==> src/rtl/mem_arbiter.sv <==
// rtl/mem_arbiter.sv - two-requester single-port memory arbiter with read sequencing
module mem_arbiter #(
  parameter int ADDR_W   = 16,
  parameter int DATA_W   = 32,
  parameter int RD_LAT   = 1,
  parameter int MAX_WAIT = 8
) (
  input  logic              Clock,
  input  logic              nReset,
  input  logic              PReq,
  input  logic              PWrite,
  input  logic [ADDR_W-1:0] PAddr,
  input  logic [DATA_W-1:0] PWData,
  output logic              PGnt,
  output logic              PRValid,
  input  logic              DReq,
  input  logic              DWrite,
  input  logic [ADDR_W-1:0] DAddr,
  input  logic [DATA_W-1:0] DWData,
  output logic              DGnt,
  output logic              DRValid,
  output logic [DATA_W-1:0] RData,
  output logic [ADDR_W-1:0] MemAddr,
  output logic              MemReadEn,
  output logic              MemWriteEn,
  output logic [DATA_W-1:0] MemWData,
  input  logic [DATA_W-1:0] MemRData
);

  localparam int WCW = $clog2(MAX_WAIT + 1);
  localparam int LCW = $clog2(RD_LAT + 1);
  localparam logic [WCW-1:0] WaitMax = WCW'(MAX_WAIT);
  localparam logic [LCW-1:0] LatInit = LCW'(RD_LAT);
  localparam logic [LCW-1:0] LatLast = LCW'(1);

  typedef enum logic [1:0] {IDLE, RDWAIT, RDDONE} StateT;

  StateT             state;
  StateT             stateNext;
  logic [WCW-1:0]    waitCnt;
  logic [LCW-1:0]    latCnt;
  logic              ownerD;
  logic [DATA_W-1:0] rDataQ;
  logic              dWin;

  // D wins only when P is absent or D has been starved long enough
  assign dWin = DReq && (!PReq || (waitCnt == WaitMax));

  // Arbitration, memory command drive and next state
  always_comb begin
    stateNext  = state;
    PGnt       = 1'b0;
    DGnt       = 1'b0;
    MemAddr    = '0;
    MemWData   = '0;
    MemReadEn  = 1'b0;
    MemWriteEn = 1'b0;
    case (state)
      IDLE: begin
        if (dWin) begin
          DGnt       = 1'b1;
          MemAddr    = DAddr;
          MemWData   = DWData;
          MemWriteEn = DWrite;
          MemReadEn  = !DWrite;
          if (!DWrite) stateNext = RDWAIT;
        end else if (PReq) begin
          PGnt       = 1'b1;
          MemAddr    = PAddr;
          MemWData   = PWData;
          MemWriteEn = PWrite;
          MemReadEn  = !PWrite;
          if (!PWrite) stateNext = RDWAIT;
        end
      end
      RDWAIT: begin
        if (latCnt == LatLast) stateNext = RDDONE;
      end
      RDDONE: begin
        stateNext = IDLE;
      end
      default: begin
        stateNext = IDLE;
      end
    endcase
  end

  // State register
  always_ff @(posedge Clock or negedge nReset) begin
    if (!nReset) state <= IDLE;
    else         state <= stateNext;
  end

  // Read latency counter: loaded on a read grant, counts down while waiting
  always_ff @(posedge Clock or negedge nReset) begin
    if (!nReset)               latCnt <= '0;
    else if (MemReadEn)        latCnt <= LatInit;
    else if (state == RDWAIT)  latCnt <= latCnt - LatLast;
  end

  // Remember which requester owns the outstanding read
  always_ff @(posedge Clock or negedge nReset) begin
    if (!nReset)        ownerD <= 1'b0;
    else if (MemReadEn) ownerD <= DGnt;
  end

  // Capture read data on the last latency cycle; held until the next read
  always_ff @(posedge Clock or negedge nReset) begin
    if (!nReset)                                   rDataQ <= '0;
    else if ((state == RDWAIT) && (latCnt == LatLast)) rDataQ <= MemRData;
  end

  // Starvation counter for D, saturating, cleared on grant or withdraw
  always_ff @(posedge Clock or negedge nReset) begin
    if (!nReset)                waitCnt <= '0;
    else if (!DReq || DGnt)     waitCnt <= '0;
    else if (waitCnt != WaitMax) waitCnt <= waitCnt + WCW'(1);
  end

  assign PRValid = (state == RDDONE) && !ownerD;
  assign DRValid = (state == RDDONE) && ownerD;
  assign RData   = rDataQ;

endmodule

==> config.mk <==
export PLATFORM = asap7
export DESIGN_NAME = mem_arbiter
export DESIGN_NICKNAME = d
export VERILOG_FILES = /design/src/rtl/mem_arbiter.sv
export SDC_FILE = /design/constraint.sdc
export NUM_CORES = 1
export LEC_CHECK = 0
export BUFFER_PORTS_ARGS = -buffer_cell BUFx4_ASAP7_75t_R
export CORE_UTILIZATION = 49
export CORNER = TC
export DETAILED_ROUTE_END_ITERATION = 10
export HOLD_SLACK_MARGIN = 2.0
export PLACE_DENSITY = 0.89
export SETUP_SLACK_MARGIN = 2.0
export SYNTH_ARGS = -nofsm -noshare
export SYNTH_HDL_FRONTEND = slang
export SYNTH_SLANG_ARGS = --single-unit
==> constraint.sdc <==
# times in ps, capacitances in fF
create_clock -name Clock -period 580 [get_ports Clock]
set_input_delay 58 -clock Clock [delete_from_list [all_inputs] [get_ports Clock]]
set_output_delay 58 -clock Clock [all_outputs]
set_load 0.5 [all_outputs]
* Word-level counts from Yosys, hierarchy flattened *
Index checks and enable logic that the tools add are counted.

cells by class
  $add $sub $neg = 2
  $mul = 0
  divide/modulo/power cells = 0
  magnitude comparators = 0
  equality and inequality tests = 8
  shift operators = 0
  mux-type cells = 27
  bitwise operators = 0
  reductions and logical operators = 15

operators with widths
  cell                   number
  $mux W32               3
  $mux W16               3
  $mux W1                13
  $mux W2                5
  $ne A3 B3 Y1 const B   3
  $mux W4                2
  $logic_not A1 Y1       5
  $add A4 B1 Y4 const B  1
  $eq A4 B4 Y1 const B   1
  $logic_and A1 B1 Y1    4
  $ne A4 B4 Y1 const B   1
  $pmux W2 S2            1
  $reduce_and A4 Y1      1
  $reduce_bool A2 Y1     2
  $eq A2 B1 Y1 const B   1
  $eq A2 B2 Y1 const B   1
  $logic_not A2 Y1       1
  $logic_or A1 B1 Y1     2
  $ne A2 B2 Y1 const B   1
  $sub A1 B1 Y1 const B  1

storage, ports and cells
  register bits = 40
  latch bits = 0
  RAM bits = 0
  memory bits (read-only) = 0
  input port bits = 134
  output and inout port bits = 86
  logic and storage cells = 57
  memories = 0

* Depth between registers and ports, before layout *
Gate-level depths: netlist of run 1.

  depth in word-level cells = 7
  gate-level depth with buffers = 6
  gate-level depth less buffers = 4

* Worst setup path after synthesis of run 1 *
No wires, ideal clock.

  path kind = register to output
  start point = reg waitCnt[0]
  end point = out MemAddr[0]
  data arrival time = 221.2 ps
  data required time = 522.0 ps
  setup slack = 300.8 ps
  stages on the path, launching flop included = 6
  buffers on the path = 1
  cell sequence = DFFASRHQNx1 INVx1 OR4x1 BUFx3 OA211x2 OA21x2

between the ends
  longest elaborated chain between the ends = 5

ends and longest elaborated chain
  item                    line  text
  from (decl)             40    logic [WCW-1:0] waitCnt;
  from (signal assigned)  117   else if (waitCnt != WaitMax) waitCnt <= waitCnt + WCW'(1);
  $eq A4 B4 Y1            47    assign dWin = DReq && (!PReq || (waitCnt == WaitMax));
  $logic_or A1 B1 Y1      47
  $logic_and A1 B1 Y1     47
  $mux W16                60    if (dWin) begin
  $mux W16                58    case (state)
  to (decl)               23    output logic [ADDR_W-1:0] MemAddr,

No other way between the ends.

* Worst setup path in the final report of run 1 *
  start point = reg waitCnt[0]
  end point = out MemWData[1]

between the ends
  longest elaborated chain between the ends = 5

ends and longest elaborated chain
  item                 line  text
  $eq A4 B4 Y1         47
  $logic_or A1 B1 Y1   47
  $logic_and A1 B1 Y1  47
  $mux W32             60
  $mux W32             58
  to (decl)            26    output logic [DATA_W-1:0] MemWData,

No other way between the ends.

==> run summary, run 1 <==
P per Cell Area = 7960 nW/µm²
share of cells above drive strength 1 = 57.5%
main combinational cell family by area after synthesis = compound AO/OA/AOI/OAI gates
Leak = 59.5 nW
starting density of the core = 50.9%
CP required = 522 ps
Setup Total Neg Slack = 0 ps
post-synthesis adder-cell area fraction = 0%
core area = 86.3 µm²
top_reg_cell synth = DFFASRHQNx1
placed insts = 655
HP Class = in2async
mapped cell area = 43.9 µm²
TritonCTS buffer count = 5
Final Max Tran Viols = 0
global-route wire length before repair = 2.11 mm
Util after Layout = 78.9%
final instance area = 68.0 µm²
Worst R2R End = RData[29]$_DFFE_PN0P_
crit path max fanout = 30
Non-Filler Instances = 663
DP HPWL = 1.05 mm
synth top area cells = DFFASRHQNx1, OA211x2, OA21x2
worst r2r src = state[0]$_DFFE_PN0P_
critical path endpoint = MemWData[1]
I/O pin total = 220
Via density = 6.63
# rows = 34
outcome = completed
Sink Count = 40
CP arrival = 414 ps
Slew HR = 39.4%
Worst-path clk slew = 39 ps
Clock Skew = 4.04 ps
largest net degree at the start of global routing = 55
pre-CTS setup slack = 172 ps
sequential area share after synthesis = 34.5%
area leader, netlist = DFFASRHQNx1
XOR/XNOR share of the synthesized area = 0.730%
Hold Fails Final Rpt = 0
CP Class = reg2out
Die Footprint = 132 µm²
area grow syn2layout = 54.8%
postcts setup bufs = 0
Max Freq = 2.12 GHz
Setup Viol. Count Final = 0
async set-reset flop share out of synthesis = 100%
VDD IR max = 3.09 mV
post-cts sizing count = 0
clk buf depth = 2
Clock Latency Late Sink = 52 ps
Cell Area, Placed = 67.3 µm²
gpl congestion = 0.568
register bit total from synthesis = 40
DRC errors left = 0
Vias = 4395
post-synthesis simple-gate area fraction = 19.6%
Root Driver = BUFx2
Worst-Margin Slew = 194 ps
total grt overflow = 0
WL per Instance = 2.03 µm
R2R Setup Slk = 251 ps
syn_area_per_cell = 0.121 µm²
die width = 11.5 µm
CTS tree = done
top-area cell type share of the netlist area = 34.5%
Post-Syn Instances = 364
hold_buf cts = 0
post-synth cell types = 24
post-route clock period utilization = 81.3%
Setup crit end kind = output port
Compound-Gate Fraction of Synth Area = 33.8%
FF-to-FF path depth = 5
DRT iter0 DRCs = 204
Final #Nets = 728
number of antenna-violating nets in the routed design = 0
Die Y = 11.5 µm
Max-cap violations = 0
Ant. Diodes = 0
H-tree levels = 2
RSZ-0062 raised after global routing = false
GR Util All Layers = 12.0%
setup ws final = 108 ps
Crit. Startpoint = waitCnt[0]$_DFFE_PN0P_
Initial DRT Pass Iterations = 4
Yosys warnings = 1
Tmin final = 472 ps
final WL = 1.35 mm
vias in the first global route = 4061
Worst setup SP type = register
IO Port Bufs = 219
## synthesized netlist by cell type, types with 2 or more instances
cell type	n
BUFx2	29
DFFASRHQNx1	40
AO21x1	34
OA211x2	50
AND3x1	55
OR3x1	2
OR4x1	2
INVx1	43
AND2x2	5
OA21x2	52
AOI21x1	2
NOR2x1	32
BUFx3	7
## cell families (layout without fill, tap and decap cells)
family                    Yosys count  count (layout)
DFF                                40              40
and+or+nand+nor                    98              98
other                               1              40
buffers and inverters              82             274
AOI/OAI and AO/OA                 141             141
xor gates and xnor gates            2               2
## layer usage
| metal | routed length [µm] | vias up | global-route usage, % | share of wire [%] |
|---|---|---|---|---|
| M3 | 580 | 427 | 21.4 | 43 |
| M7 | 0 | - | 0 | 0 |
| M1 | - | 1689 | - | - |
| M6 | 0 | 0 | 0 | 0 |
| M4 | 235 | 89 | 8.45 | 17 |
| M2 | 456 | 2190 | 25.6 | 34 |
| M5 | 77 | 0 | 4.14 | 5.7 |
## area by class of cell
| class | instances | area, µm² |
|---|---|---|
| timing repair buffer | 222 | 22.7 |
| sequential | 40 | 15.2 |
| clock buffer | 7 | 0.642 |
| tie | 40 | 1.75 |
| multi-input combinational | 241 | 23.8 |
| inverter | 44 | 1.94 |
| fill | 437 | 18.2 |
| tap | 68 | 1.98 |
| clock inverter | 1 | 0.0729 |
## power by group
group,internal [mW],total (mW),switching (mW)
combinational,0.208,0.337,0.129
sequential,0.130,0.160,0.0302
clock,0.0184,0.0444,0.0260
## state kept, by name, summed over array words and instances (netlist names)
name     flops
state        2
waitCnt      4
RData       32
ownerD       1
latCnt       1
## layout by cell type (no fill, tap or decap), drive strengths merged, types with 2 or more instances in the layout
| cell type | synthesis | final |
|---|---|---|
| BUF | 38 | 229 |
| AND3 | 55 | 55 |
| OA21 | 52 | 52 |
| OA211 | 50 | 50 |
| INV | 44 | 45 |
| DFFASRHQN | 40 | 40 |
| TIEHI | 1 | 40 |
| AO21 | 34 | 34 |
| NOR2 | 32 | 32 |
| AND2 | 5 | 5 |
| OR4 | 2 | 2 |
| AOI21 | 2 | 2 |
| OR3 | 2 | 2 |
## how the worst min path moves through the flow
stage / depth (start not counted) / end / from
6_report: 1 / RData[23]$_DFFE_PN0P_ / nReset
5_1_grt: 1 / RData[22]$_DFFE_PN0P_ / nReset
4_1_cts: 1 / RData[23]$_DFFE_PN0P_ / nReset
3_5_place_dp: 2 / RData[31]$_DFFE_PN0P_ / RData[31]$_DFFE_PN0P_
3_3_place_gp: 2 / ownerD$_DFFE_PN0P_ / ownerD$_DFFE_PN0P_
2_1_floorplan: 0 / RData[0]$_DFFE_PN0P_ / nReset
## critical path, cell delays in order, from the launching register on
cell and delay, ps:
DFFASRHQNx1 80, INVx1 22, OR4x1 101, BUFx3 63, OA211x2 41, OA21x2 25, BUFx4 26
## per-stage QoR
step,power (mW),hold slack [ps]
2_1_floorplan,0.359,36.8
3_3_place_gp,0.495,76.2
3_5_place_dp,0.500,76.8
4_1_cts,0.544,14.1
5_1_grt,0.562,10.6
6_report,0.542,10.3
Power figures use the tool's default switching activity.
==> run 2, diff against run 1 <==
--- a/config.mk
+++ b/config.mk
@@ -6,11 +6,11 @@
 export NUM_CORES = 1
 export LEC_CHECK = 0
 export BUFFER_PORTS_ARGS = -buffer_cell BUFx4_ASAP7_75t_R
-export CORE_UTILIZATION = 49
+export CORE_UTILIZATION = 41
 export CORNER = TC
 export DETAILED_ROUTE_END_ITERATION = 10
 export HOLD_SLACK_MARGIN = 2.0
-export PLACE_DENSITY = 0.89
+export PLACE_DENSITY = 0.79
 export SETUP_SLACK_MARGIN = 2.0
 export SYNTH_ARGS = -nofsm -noshare
 export SYNTH_HDL_FRONTEND = slang
==> constraint.sdc (replaced) <==
# times in ps, capacitances in fF
create_clock -name Clock -period 400 [get_ports Clock]
set_input_delay 40 -clock Clock [delete_from_list [all_inputs] [get_ports Clock]]
set_output_delay 40 -clock Clock [all_outputs]
set_load 0.5 [all_outputs]
==> run summary, run 2 (synthesis gave the netlist of run 1 again) <==
Hold Fails Final Rpt = 0 (unchanged)
routed wl M4 = 176 µm (was 235 µm)
# rows = 38 (was 34)
footprint of the multi-input gates = 23.8 µm² (unchanged)
most frequent cells in the layout = BUFx4, AND3x1, OA21x2 (unchanged)
final WL = 1.33 mm (was 1.35 mm)
post-route clock period utilization = 97.0%
pre-CTS setup slack = 72.6 ps (was 172 ps)
Die Y = 12.4 µm (was 11.5 µm)
die width = 12.4 µm (was 11.5 µm)
I/O pin total = 220 (unchanged)
DRT iter0 DRCs = 105 (was 204)
gpl congestion = 0.555 (was 0.568)
Setup Total Neg Slack = 0 ps (unchanged)
Root Driver = BUFx2 (unchanged)
max FFs per register = 32 (unchanged)
clk buf depth = 2 (unchanged)
CP required = 360 ps (was 522 ps)
Top delay family on crit path = buffers and inverters (unchanged)
Worst-path clk slew = 40 ps (was 39 ps)
Setup Viol. Count Final = 0 (unchanged)
starting density of the core = 41.5% (was 50.9%)
share of cells above drive strength 1 = 58.3% (was 57.5%)
Clock Latency Late Sink = 54 ps (was 52 ps)
Ant. Diodes = 0 (unchanged)
Die Footprint = 153 µm² (was 132 µm²)
number of antenna-violating nets in the routed design = 0 (unchanged)
Sink Count = 40 (unchanged)
H-tree levels = 2 (unchanged)
IO Port Bufs = 219 (unchanged)
DRC errors left = 0 (unchanged)
M2 Wirelength = 491 µm (was 456 µm)
Initial DRT Pass Iterations = 4 (unchanged)
global-route wire length before repair = 2.02 mm (was 2.11 mm)
Final #Nets = 740 (was 728)
P per Cell Area = 11400 nW/µm² (was 7960 nW/µm²)
Via density = 6.46 (was 6.63)
Leak = 60.8 nW (was 59.5 nW)
Max Freq = 2.58 GHz
Worst setup SP type = register (unchanged)
outcome = completed (unchanged)
area grow syn2layout = 57.8% (was 54.8%)
Clock Skew = 4.99 ps (was 4.04 ps)
Max-cap violations = 0 (unchanged)
Fillers = 562 (was 437)
CTS tree = done (unchanged)
Tmin final = 388 ps
largest net degree at the start of global routing = 67 (was 55)
CP arrival = 348 ps (was 414 ps)
DP HPWL = 1.02 mm (was 1.05 mm)
VDD IR max = 5.32 mV (was 3.09 mV)
TritonCTS buffer count = 5 (unchanged)
register area = 15.2 µm² (unchanged)
GR Util All Layers = 10.0% (was 12.0%)
Setup crit end kind = output port (unchanged)
CP max stage delay = 76 ps (was 101 ps)
cells along the critical path = INVx1 -> OR4x1 -> BUFx4f -> OA211x2 -> OA21x2 -> BUFx4 (was INVx1 -> OR4x1 -> BUFx3 -> OA211x2 -> OA21x2 -> BUFx4)
CP Buf/Inv Count = 3 (unchanged)
Worst-Margin Slew = 144 ps (was 194 ps)
CP Class = reg2out (unchanged)
FF-to-FF path depth = 5 (unchanged)
core area = 106 µm² (was 86.3 µm²)
Levels on crit path = 6 (unchanged)
Slew HR = 55.1% (was 39.4%)
HP Class = in2async (unchanged)
vias in the first global route = 4060 (was 4061)
M3 routed WL = 576 µm (was 580 µm)
total grt overflow = 0 (unchanged)
Critical Path Slowest Stage Cell = DFFASRHQNx1 (was OR4x1)
Final Max Tran Viols = 0 (unchanged)
Vias = 4415 (was 4395)
commonest non-fill, non-tap cell in the layout = BUFx4 (unchanged)
crit path max fanout = 50 (was 30)
WL per Instance = 1.95 µm (was 2.03 µm)
setup ws final = 12.0 ps (was 108 ps)
RSZ-0062 raised after global routing = false (unchanged)
## run 2: changes by cell type in the layout (fill, tap and decap cells not counted)
| cell | change |
|---|---|
| BUFx10 | -1 |
| BUFx2 | +6 |
| BUFx3 | +2 |
| BUFx4f | +1 |
| BUFx6f | +2 |
| BUFx8 | +1 |
| INVx5 | +1 |
## run 2: layer usage
layer | vias up | share of wire [%] | global-route usage, %
M5 | 0 | 6.5 | 3.61
M4 | 99 | 13 | 5.21
M6 | 0 | 0 | 0
M7 | - | 0 | 0
M1 | 1713 | - | -
M3 | 344 | 43 | 17.8
M2 | 2259 | 37 | 23.0
## run 2: final timing paths
check | from | end | slack (ps)
worst max-delay path | waitCnt[0]$_DFFE_PN0P_ | MemAddr[7] | 12
worst min-delay path | nReset | RData[29]$_DFFE_PN0P_ | 4
worst max register to register | state[0]$_DFFE_PN0P_ | RData[25]$_DFFE_PN0P_ | 129
worst min register to register | waitCnt[0]$_DFFE_PN0P_ | waitCnt[0]$_DFFE_PN0P_ | 74
max in group asynchronous | nReset | RData[19]$_DFFE_PN0P_ | 355
min in group Clock | MemRData[1] | RData[1]$_DFFE_PN0P_ | 5
## run 2: metrics by stage
stage	hold WS, ps	cells	instance area (µm²)	total power, mW	util (%)
CTS	4.24	675	68.7	0.792	64.9
global placement	62.5	666	67.9	0.724	64.2
finish	4.19	683	69.3	0.790	65.5
detailed placement	62.6	666	67.9	0.729	64.2
global route	2.00	683	69.3	0.823	65.5
floorplan	18.8	403	45.6	0.520	-
## run 2: where the power goes
part,internal [mW],switching [mW]
logic,0.307,0.189
registers,0.188,0.0422
clock network,0.0238,0.0401
## run 2: worst register-to-register path: stages, from the launching register on
cell         delay, ps
DFFASRHQNx1         83
INVx1               27
AND3x1              31
BUFx6f              41
NOR2x1              60
AO21x1              26
## run 2: repair_timing
| item | 4_1_cts | 5_1_grt |
|---|---|---|
| setup endpoints to repair | 0 | 49 |
| hold endpoints to repair | 40 | 6 |
| resized for setup | 0 | 2 |
| hold buffers | 1 | 6 |
| setup buffers | 0 | 2 |
## run 2: layout make-up
cell class	instances	share of cell area (%)
multi-input combinational	241	34.3
timing repair buffer	234	34.3
sequential	40	21.9
tap	76	3.20
inverter	44	2.80
tie	40	2.52
clock buffer	6	0.778
clock inverter	2	0.252
